[config.mk]
export PLATFORM = asap7
export DESIGN_NAME = pong_game_fsm
export DESIGN_NICKNAME = d
export VERILOG_FILES = /design/src/rtl/pong_pkg.sv /design/src/rtl/paddle_ctrl.sv /design/src/rtl/pong_game_fsm.sv
export SDC_FILE = /design/constraint.sdc
export NUM_CORES = 1
export LEC_CHECK = 0
export BUFFER_PORTS_ARGS = -buffer_cell BUFx2_ASAP7_75t_R
export CORE_ASPECT_RATIO = 2
export CORE_UTILIZATION = 45
export CORNER = BC
export CTS_BUF_LIST = BUFx16f_ASAP7_75t_R
export CTS_CLUSTER_DIAMETER = 25
export DETAILED_ROUTE_END_ITERATION = 8
export PLACE_DENSITY = 0.67
export RECOVER_POWER = 25
export SYNTH_ARGS = -nofsm -noshare
export SYNTH_HDL_FRONTEND = slang
export SYNTH_SLANG_ARGS = --single-unit
[constraint.sdc]
# times in ps, capacitances in fF
create_clock -name CLOCK_25 -period 1232 [get_ports CLOCK_25]
set_input_delay 123.2 -clock CLOCK_25 [delete_from_list [all_inputs] [get_ports CLOCK_25]]
set_output_delay 123.2 -clock CLOCK_25 [all_outputs]
set_load 2 [all_outputs]
[src/rtl/pong_pkg.sv]
// Shared definitions for the pong game: state codes, default geometry and the
// paddle-zone velocity table applied when the ball bounces off a paddle.
package pong_pkg;

  localparam logic [2:0] ST_IDLE      = 3'd0;
  localparam logic [2:0] ST_SERVE     = 3'd1;
  localparam logic [2:0] ST_PLAY      = 3'd2;
  localparam logic [2:0] ST_PAUSED    = 3'd3;
  localparam logic [2:0] ST_POINT     = 3'd4;
  localparam logic [2:0] ST_GAME_OVER = 3'd5;

  localparam int DEF_FRAME_WIDTH   = 640;
  localparam int DEF_FRAME_HEIGHT  = 480;
  localparam int DEF_PADDLE_HEIGHT = 80;
  localparam int DEF_PADDLE_WIDTH  = 8;
  localparam int DEF_BALL_SIZE     = 8;
  localparam int DEF_PADDLE_STEP   = 4;

  typedef struct packed {
    logic [2:0] dx;
    logic [1:0] dy;
    logic       down;
  } zone_vel_t;

  // Outer zones deflect steeply, the centre zone returns the ball flat and fast.
  function automatic zone_vel_t zone_vel(input logic [2:0] zone);
    zone_vel_t v;
    case (zone)
      3'd0:    v = '{dx: 3'd2, dy: 2'd2, down: 1'b0};
      3'd1:    v = '{dx: 3'd3, dy: 2'd1, down: 1'b0};
      3'd3:    v = '{dx: 3'd3, dy: 2'd1, down: 1'b1};
      3'd4:    v = '{dx: 3'd2, dy: 2'd2, down: 1'b1};
      default: v = '{dx: 3'd4, dy: 2'd0, down: 1'b0};
    endcase
    return v;
  endfunction

endpackage

[src/rtl/paddle_ctrl.sv]
// Converts encoder up/down pulses into a clamped paddle top coordinate.
module paddle_ctrl #(
  parameter int FRAME_HEIGHT  = 480,
  parameter int PADDLE_HEIGHT = 80,
  parameter int PADDLE_STEP   = 4
) (
  input  logic        clk,
  input  logic        reset,
  input  logic        enable,
  input  logic        up,
  input  logic        down,
  output logic [11:0] y
);

  localparam logic [11:0]        Y_INIT = 12'((FRAME_HEIGHT - PADDLE_HEIGHT) / 2);
  localparam logic signed [12:0] Y_MAX  = 13'(FRAME_HEIGHT - PADDLE_HEIGHT);
  localparam logic signed [12:0] STEP   = 13'(PADDLE_STEP);

  logic signed [12:0] y_up, y_dn;
  logic [11:0]        y_d;

  always_comb begin
    y_up = $signed({1'b0, y}) - STEP;
    y_dn = $signed({1'b0, y}) + STEP;
    y_d  = y;
    if (enable && up && !down) begin
      y_d = (y_up < 13'sd0) ? 12'd0 : y_up[11:0];
    end else if (enable && down && !up) begin
      y_d = (y_dn > Y_MAX) ? Y_MAX[11:0] : y_dn[11:0];
    end
  end

  always_ff @(posedge clk) begin
    if (reset) y <= Y_INIT;
    else       y <= y_d;
  end

endmodule

[src/rtl/pong_game_fsm.sv]
// Pong game controller: serve/play/point sequencing, ball motion with wall and
// paddle bounces, scoring and win detection. Ball moves only on frame_tick.
module pong_game_fsm import pong_pkg::*; #(
  parameter int FRAME_WIDTH   = DEF_FRAME_WIDTH,
  parameter int FRAME_HEIGHT  = DEF_FRAME_HEIGHT,
  parameter int PADDLE_HEIGHT = DEF_PADDLE_HEIGHT,
  parameter int PADDLE_WIDTH  = DEF_PADDLE_WIDTH,
  parameter int BALL_SIZE     = DEF_BALL_SIZE,
  parameter int P1_X          = 16,
  parameter int P2_X          = FRAME_WIDTH - 16 - PADDLE_WIDTH,
  parameter int PADDLE_STEP   = DEF_PADDLE_STEP,
  parameter int WIN_SCORE     = 9,
  parameter int SERVE_DELAY   = 60
) (
  input  logic        CLOCK_25,
  input  logic        reset,
  input  logic        frame_tick,
  input  logic        p1_up,
  input  logic        p1_down,
  input  logic        p2_up,
  input  logic        p2_down,
  input  logic        start,
  input  logic        pause,
  output logic [11:0] ball_x,
  output logic [11:0] ball_y,
  output logic [11:0] p1_y,
  output logic [11:0] p2_y,
  output logic [3:0]  score_p1,
  output logic [3:0]  score_p2,
  output logic [2:0]  state,
  output logic [1:0]  winner
);

  localparam logic [11:0]        CX       = 12'((FRAME_WIDTH - BALL_SIZE) / 2);
  localparam logic [11:0]        CY       = 12'((FRAME_HEIGHT - BALL_SIZE) / 2);
  localparam logic signed [12:0] FW       = 13'(FRAME_WIDTH);
  localparam logic signed [12:0] FH       = 13'(FRAME_HEIGHT);
  localparam logic signed [12:0] BS       = 13'(BALL_SIZE);
  localparam logic signed [12:0] HALF_BS  = 13'(BALL_SIZE / 2);
  localparam logic signed [12:0] PH       = 13'(PADDLE_HEIGHT);
  localparam logic signed [12:0] ZONE_H   = 13'(PADDLE_HEIGHT / 5);
  localparam logic signed [12:0] FACE1    = 13'(P1_X + PADDLE_WIDTH);
  localparam logic signed [12:0] FACE2    = 13'(P2_X - BALL_SIZE);
  localparam logic [15:0]        CNT_LAST = 16'(SERVE_DELAY - 1);
  localparam logic [3:0]         WIN      = 4'(WIN_SCORE);

  logic [11:0] ball_x_d, ball_y_d;
  logic [3:0]  score_p1_d, score_p2_d;
  logic [2:0]  state_d, dx, dx_d;
  logic [1:0]  winner_d, dy, dy_d;
  logic        dir_x, dir_x_d, dir_y, dir_y_d;
  logic [15:0] cnt, cnt_d;

  logic signed [12:0] bx, by, p1s, p2s, vx, vy, nx, ny, nx_w, ny_w, off, zq;
  logic               hit1, hit2, tick_done, paddle_en;
  logic [2:0]         zone;
  zone_vel_t          zv;

  assign paddle_en = (state == ST_SERVE) || (state == ST_PLAY);

  paddle_ctrl #(
    .FRAME_HEIGHT (FRAME_HEIGHT),
    .PADDLE_HEIGHT(PADDLE_HEIGHT),
    .PADDLE_STEP  (PADDLE_STEP)
  ) u_paddle1 (
    .clk   (CLOCK_25),
    .reset (reset),
    .enable(paddle_en),
    .up    (p1_up),
    .down  (p1_down),
    .y     (p1_y)
  );

  paddle_ctrl #(
    .FRAME_HEIGHT (FRAME_HEIGHT),
    .PADDLE_HEIGHT(PADDLE_HEIGHT),
    .PADDLE_STEP  (PADDLE_STEP)
  ) u_paddle2 (
    .clk   (CLOCK_25),
    .reset (reset),
    .enable(paddle_en),
    .up    (p2_up),
    .down  (p2_down),
    .y     (p2_y)
  );

  // Candidate ball step, collision and deflection zone, from pre-update paddles.
  always_comb begin
    bx   = $signed({1'b0, ball_x});
    by   = $signed({1'b0, ball_y});
    p1s  = $signed({1'b0, p1_y});
    p2s  = $signed({1'b0, p2_y});
    vx   = $signed({10'd0, dx});
    vy   = $signed({11'd0, dy});
    nx   = dir_x ? bx + vx : bx - vx;
    ny   = dir_y ? by + vy : by - vy;
    hit1 = !dir_x && (bx >= FACE1) && (nx <= FACE1) && (by + BS > p1s) && (by < p1s + PH);
    hit2 = dir_x && (bx <= FACE2) && (nx >= FACE2) && (by + BS > p2s) && (by < p2s + PH);
    off  = by + HALF_BS - (dir_x ? p2s : p1s);
    zq   = off / ZONE_H;
    if (off < 13'sd0)      zone = 3'd0;
    else if (zq > 13'sd4)  zone = 3'd4;
    else                   zone = zq[2:0];
    zv = zone_vel(zone);
  end

  always_comb begin
    state_d    = state;
    ball_x_d   = ball_x;
    ball_y_d   = ball_y;
    dx_d       = dx;
    dy_d       = dy;
    dir_x_d    = dir_x;
    dir_y_d    = dir_y;
    score_p1_d = score_p1;
    score_p2_d = score_p2;
    winner_d   = winner;
    cnt_d      = cnt;
    nx_w       = nx;
    ny_w       = ny;
    tick_done  = frame_tick && (cnt == CNT_LAST);

    case (state)
      ST_IDLE, ST_GAME_OVER: begin
        if (start) begin
          state_d    = ST_SERVE;
          score_p1_d = '0;
          score_p2_d = '0;
          winner_d   = '0;
          ball_x_d   = CX;
          ball_y_d   = CY;
          dx_d       = 3'd4;
          dy_d       = '0;
          dir_x_d    = 1'b1;
          dir_y_d    = 1'b0;
          cnt_d      = '0;
        end
      end
      ST_SERVE, ST_POINT: begin
        if (tick_done) begin
          cnt_d = '0;
          if (state == ST_SERVE) begin
            state_d = ST_PLAY;
          end else if (score_p1 >= WIN) begin
            state_d  = ST_GAME_OVER;
            winner_d = 2'd1;
          end else if (score_p2 >= WIN) begin
            state_d  = ST_GAME_OVER;
            winner_d = 2'd2;
          end else begin
            state_d = ST_SERVE;
          end
        end else if (frame_tick) begin
          cnt_d = cnt + 16'd1;
        end
      end
      ST_PAUSED: begin
        if (start) state_d = ST_PLAY;
      end
      ST_PLAY: begin
        if (pause) begin
          state_d = ST_PAUSED;
        end else if (frame_tick) begin
          if (ny <= 13'sd0) begin
            ny_w    = '0;
            dir_y_d = 1'b1;
          end else if (ny + BS >= FH) begin
            ny_w    = FH - BS;
            dir_y_d = 1'b0;
          end
          if (hit1 || hit2) begin
            nx_w    = hit1 ? FACE1 : FACE2;
            dir_x_d = hit1;
            dx_d    = zv.dx;
            dy_d    = zv.dy;
            dir_y_d = zv.down;
          end
          if (nx_w <= 13'sd0 || nx_w + BS >= FW) begin
            // Point scored: recentre and aim the next serve at the player who missed.
            if (nx_w <= 13'sd0) score_p2_d = score_p2 + 4'd1;
            else                score_p1_d = score_p1 + 4'd1;
            dir_x_d  = (nx_w > 13'sd0);
            state_d  = ST_POINT;
            ball_x_d = CX;
            ball_y_d = CY;
            dx_d     = 3'd4;
            dy_d     = '0;
            cnt_d    = '0;
          end else begin
            ball_x_d = nx_w[11:0];
            ball_y_d = ny_w[11:0];
          end
        end
      end
      default: state_d = ST_IDLE;
    endcase
  end

  always_ff @(posedge CLOCK_25) begin
    if (reset) begin
      state    <= ST_IDLE;
      ball_x   <= CX;
      ball_y   <= CY;
      dx       <= 3'd4;
      dy       <= '0;
      dir_x    <= 1'b1;
      dir_y    <= 1'b0;
      score_p1 <= '0;
      score_p2 <= '0;
      winner   <= '0;
      cnt      <= '0;
    end else begin
      state    <= state_d;
      ball_x   <= ball_x_d;
      ball_y   <= ball_y_d;
      dx       <= dx_d;
      dy       <= dy_d;
      dir_x    <= dir_x_d;
      dir_y    <= dir_y_d;
      score_p1 <= score_p1_d;
      score_p2 <= score_p2_d;
      winner   <= winner_d;
      cnt      <= cnt_d;
    end
  end

endmodule

==> run metrics <==
status finished clean; Nets 1,140; drt total wl 3020 microns; Sink Count 77; Finished Cell Area 132 sq um; FF/Latch Area 22.5 sq um; top_reg_cell synth DFFHQNx1; RSZ-0062 raised after global routing false; Max Cap Viol 0; Power Dens Cells 4670 nW/um^2; synth top area cells DFFHQNx1 (18%), AO21x1 (7.4%), XNOR2x2 (5.4%); ys async rst share 0%; Tot GR Track Use between 10% and 20%; slew of the pin with the lowest slew margin roughly 210 ps; DRC 0; Max Fanout on Critical Path 14; core area 272 sq um; Clk Latency, worst-skew pair 40 ps; post-route clock period utilization 51.3%; Clock Root Buffer BUFx16f; CP Class reg -> reg; Largest stage delay, worst path 74 ps; most area-hungry cell type in the Yosys netlist DFFHQNx1; Worst path slowest cell DFFHQNx1; worst hold path type reg -> reg; fill cell count between 1,500 and 2,000; Final Wtd Congestion 0.566; Layout Skew 3.90 ps; # diodes 0; clk slew on worst S/H paths 13 ps; Placed Instance Area between 100 and 150 sq um; Core Rows 86; # H-tree levels 3; Hold Crit Depth 1; antenna-violating nets left 0; via count 10,189; vias per cell 7.86; GR Util M3 around a quarter; Required @ worst endpoint 1257 ps; Avg WL per Cell around 2.3 microns; Period minus WS final ~630 ps; share of cells above drive strength 1 32.2%; M2 GRT Util 18.8%; first-pass GRT wire length 4700 microns; Critical Path Stages 25; Crit. End Element register; M4 Use GR 1.46%; Die H 25.5 microns; WP buf/inv 5; Initial Util 45.7%; detailed placement HPWL 2340 microns; DRT iter0 DRCs 230; die area about 350 sq um; setup bufs post-CTS 0; Synth warnings 1; Post-CTS Hold Buffers 0; Slew headroom 34.2%; drt pass-1 iters 4; post-synthesis cell count ~1,100; most frequent cells in the layout INVx1 (132), AO21x1 (105), DFFHQNx1 (77); final hold violation count 0; Die W 13.8 microns; clock buffer depth 2; Mapped Area 124 sq um; CTS tree built; family with the most delay on the worst path adder cells; Synth Register Bits 77; P&R area growth vs syn 6.17%; Final Max Tran Viols 0; final core utilization around 48%; sequential-to-total area share from yosys stat between 10% and 20%; mean post-synth cell area 0.111 sq um; worst path arrival time roughly 660 ps; commonest non-fill, non-tap cell in the layout INVx1; Fin Setup TNS 0 ps; Top Ports 70; Yosys cell types 49; cts bufs inserted 9; critical path startpoint category register; Yosys top cell area share 18.1%; Buffers on Ports 65; vias in the first global route 9,435; Setup-failing EPs final 0; Crit path top cell by count FAx1; Leakage Power 0.0933 uW; post-CTS sizing 0; Fmax 1580 MHz; Top Usage Layer GRT M3; Multi-input gate area 89.4 sq um; largest net degree at the start of global routing 49; total gr overflow 0; worst r2r path cells 25; Max rail drop VDD 1.41 mV
-- final timing paths --
kind | start | slack (ps) | end
max reg2reg | dx[0]$_SDFFE_PP0P_ | 600 | ball_y[1]$_SDFFE_PP0P_
min | dy[1]$_SDFFE_PP0P_ | 40 | dy[1]$_SDFFE_PP0P_
max | dx[0]$_SDFFE_PP0P_ | 600 | ball_y[1]$_SDFFE_PP0P_
min reg2reg | dy[1]$_SDFFE_PP0P_ | 40 | dy[1]$_SDFFE_PP0P_
-- area by class of cell --
| cell class | count | share of cell area (%) |
|---|---|---|
| clock buffers | 9 | 2.19 |
| clock inverters | 7 | 0.763 |
| inverters | 132 | 4.38 |
| multi-input cells | 828 | 67.8 |
| flip-flops and latches | 77 | 17.0 |
| well taps | 172 | 3.80 |
| tie cells | 4 | 0.133 |
| repair buffers | 68 | 3.92 |
-- cell families after synthesis --
family	synth area share, %
compound gates	31.4
simple gates	30.6
flops	18.1
fa+ha+maj	2.76
other cells	0.0352
xor+xnor	7.24
buf+inv	9.91
-- routing by layer --
metal / vias to the layer above / wire, microns
M1: 3954 / -
M2: 5664 / 963
M3: 494 / 1780
M4: 77 / 181
M5: 0 / 95
M6: 0 / 0
M7: - / 0
-- power breakdown --
part	switching, uW	internal, uW	total [uW]
registers	25.2	109	134
clock network	48.2	69.6	118
logic	188	176	364
total	261	354	616
-- worst register-to-register path, stage by stage (launching register included) --
cell	delay (ps)
DFFHQNx1	74
INVx1	34
AND2x2	19
XNOR2x2	27
FAx1	27
MAJx2	29
FAx1	13
INVx1	15
FAx1	20
FAx1	30
FAx1	20
INVx1	15
FAx1	29
FAx1	27
INVx1	14
FAx1	20
XNOR2x2	28
XNOR2x2	27
AND3x1	18
AND4x1	13
INVx1	6
AND3x1	36
NAND2x1	15
OR3x1	29
OR3x1	24
AOI21x1	9
-- registers in the layout (all words and copies together) (netlist names) --
signal,flops
ball_y,11
score_p1,4
dy,1
u_paddle1.y,10
score_p2,4
ball_x,11
state,3
dir_x,1
winner,2
dx,3
cnt,16
dir_y,1
u_paddle2.y,10
-- synthesized netlist by cell type (9+ instances only) --
cell,number
AND2x2,57
OAI21x1,25
INVx1,129
AO22x1,9
AND3x1,57
XNOR2x2,42
NOR2x1,35
OR4x1,28
OR3x1,67
FAx1,11
AND4x1,36
OR2x2,35
AO21x1,105
DFFHQNx1,77
OA21x2,63
MAJx2,9
OA211x2,30
AOI21x1,37
AO32x1,19
OR5x1,11
XOR2x2,13
NAND2x1,58
AO221x1,22
BUFx2,72
-- stage by stage --
stage | power [uW] | setup WS (ps) | hold slack, ps | std cells
detailed placement | 500 | 611 | 39.8 | 1281
finish | 616 | 600 | 40.2 | 1297
global placement | 496 | 618 | 39.9 | 1280
global route | 636 | 580 | 42.9 | 1297
CTS | 616 | 604 | 40.4 | 1297
floorplan | 468 | 679 | 38.3 | 1125
(Power assumes the default switching activity.)
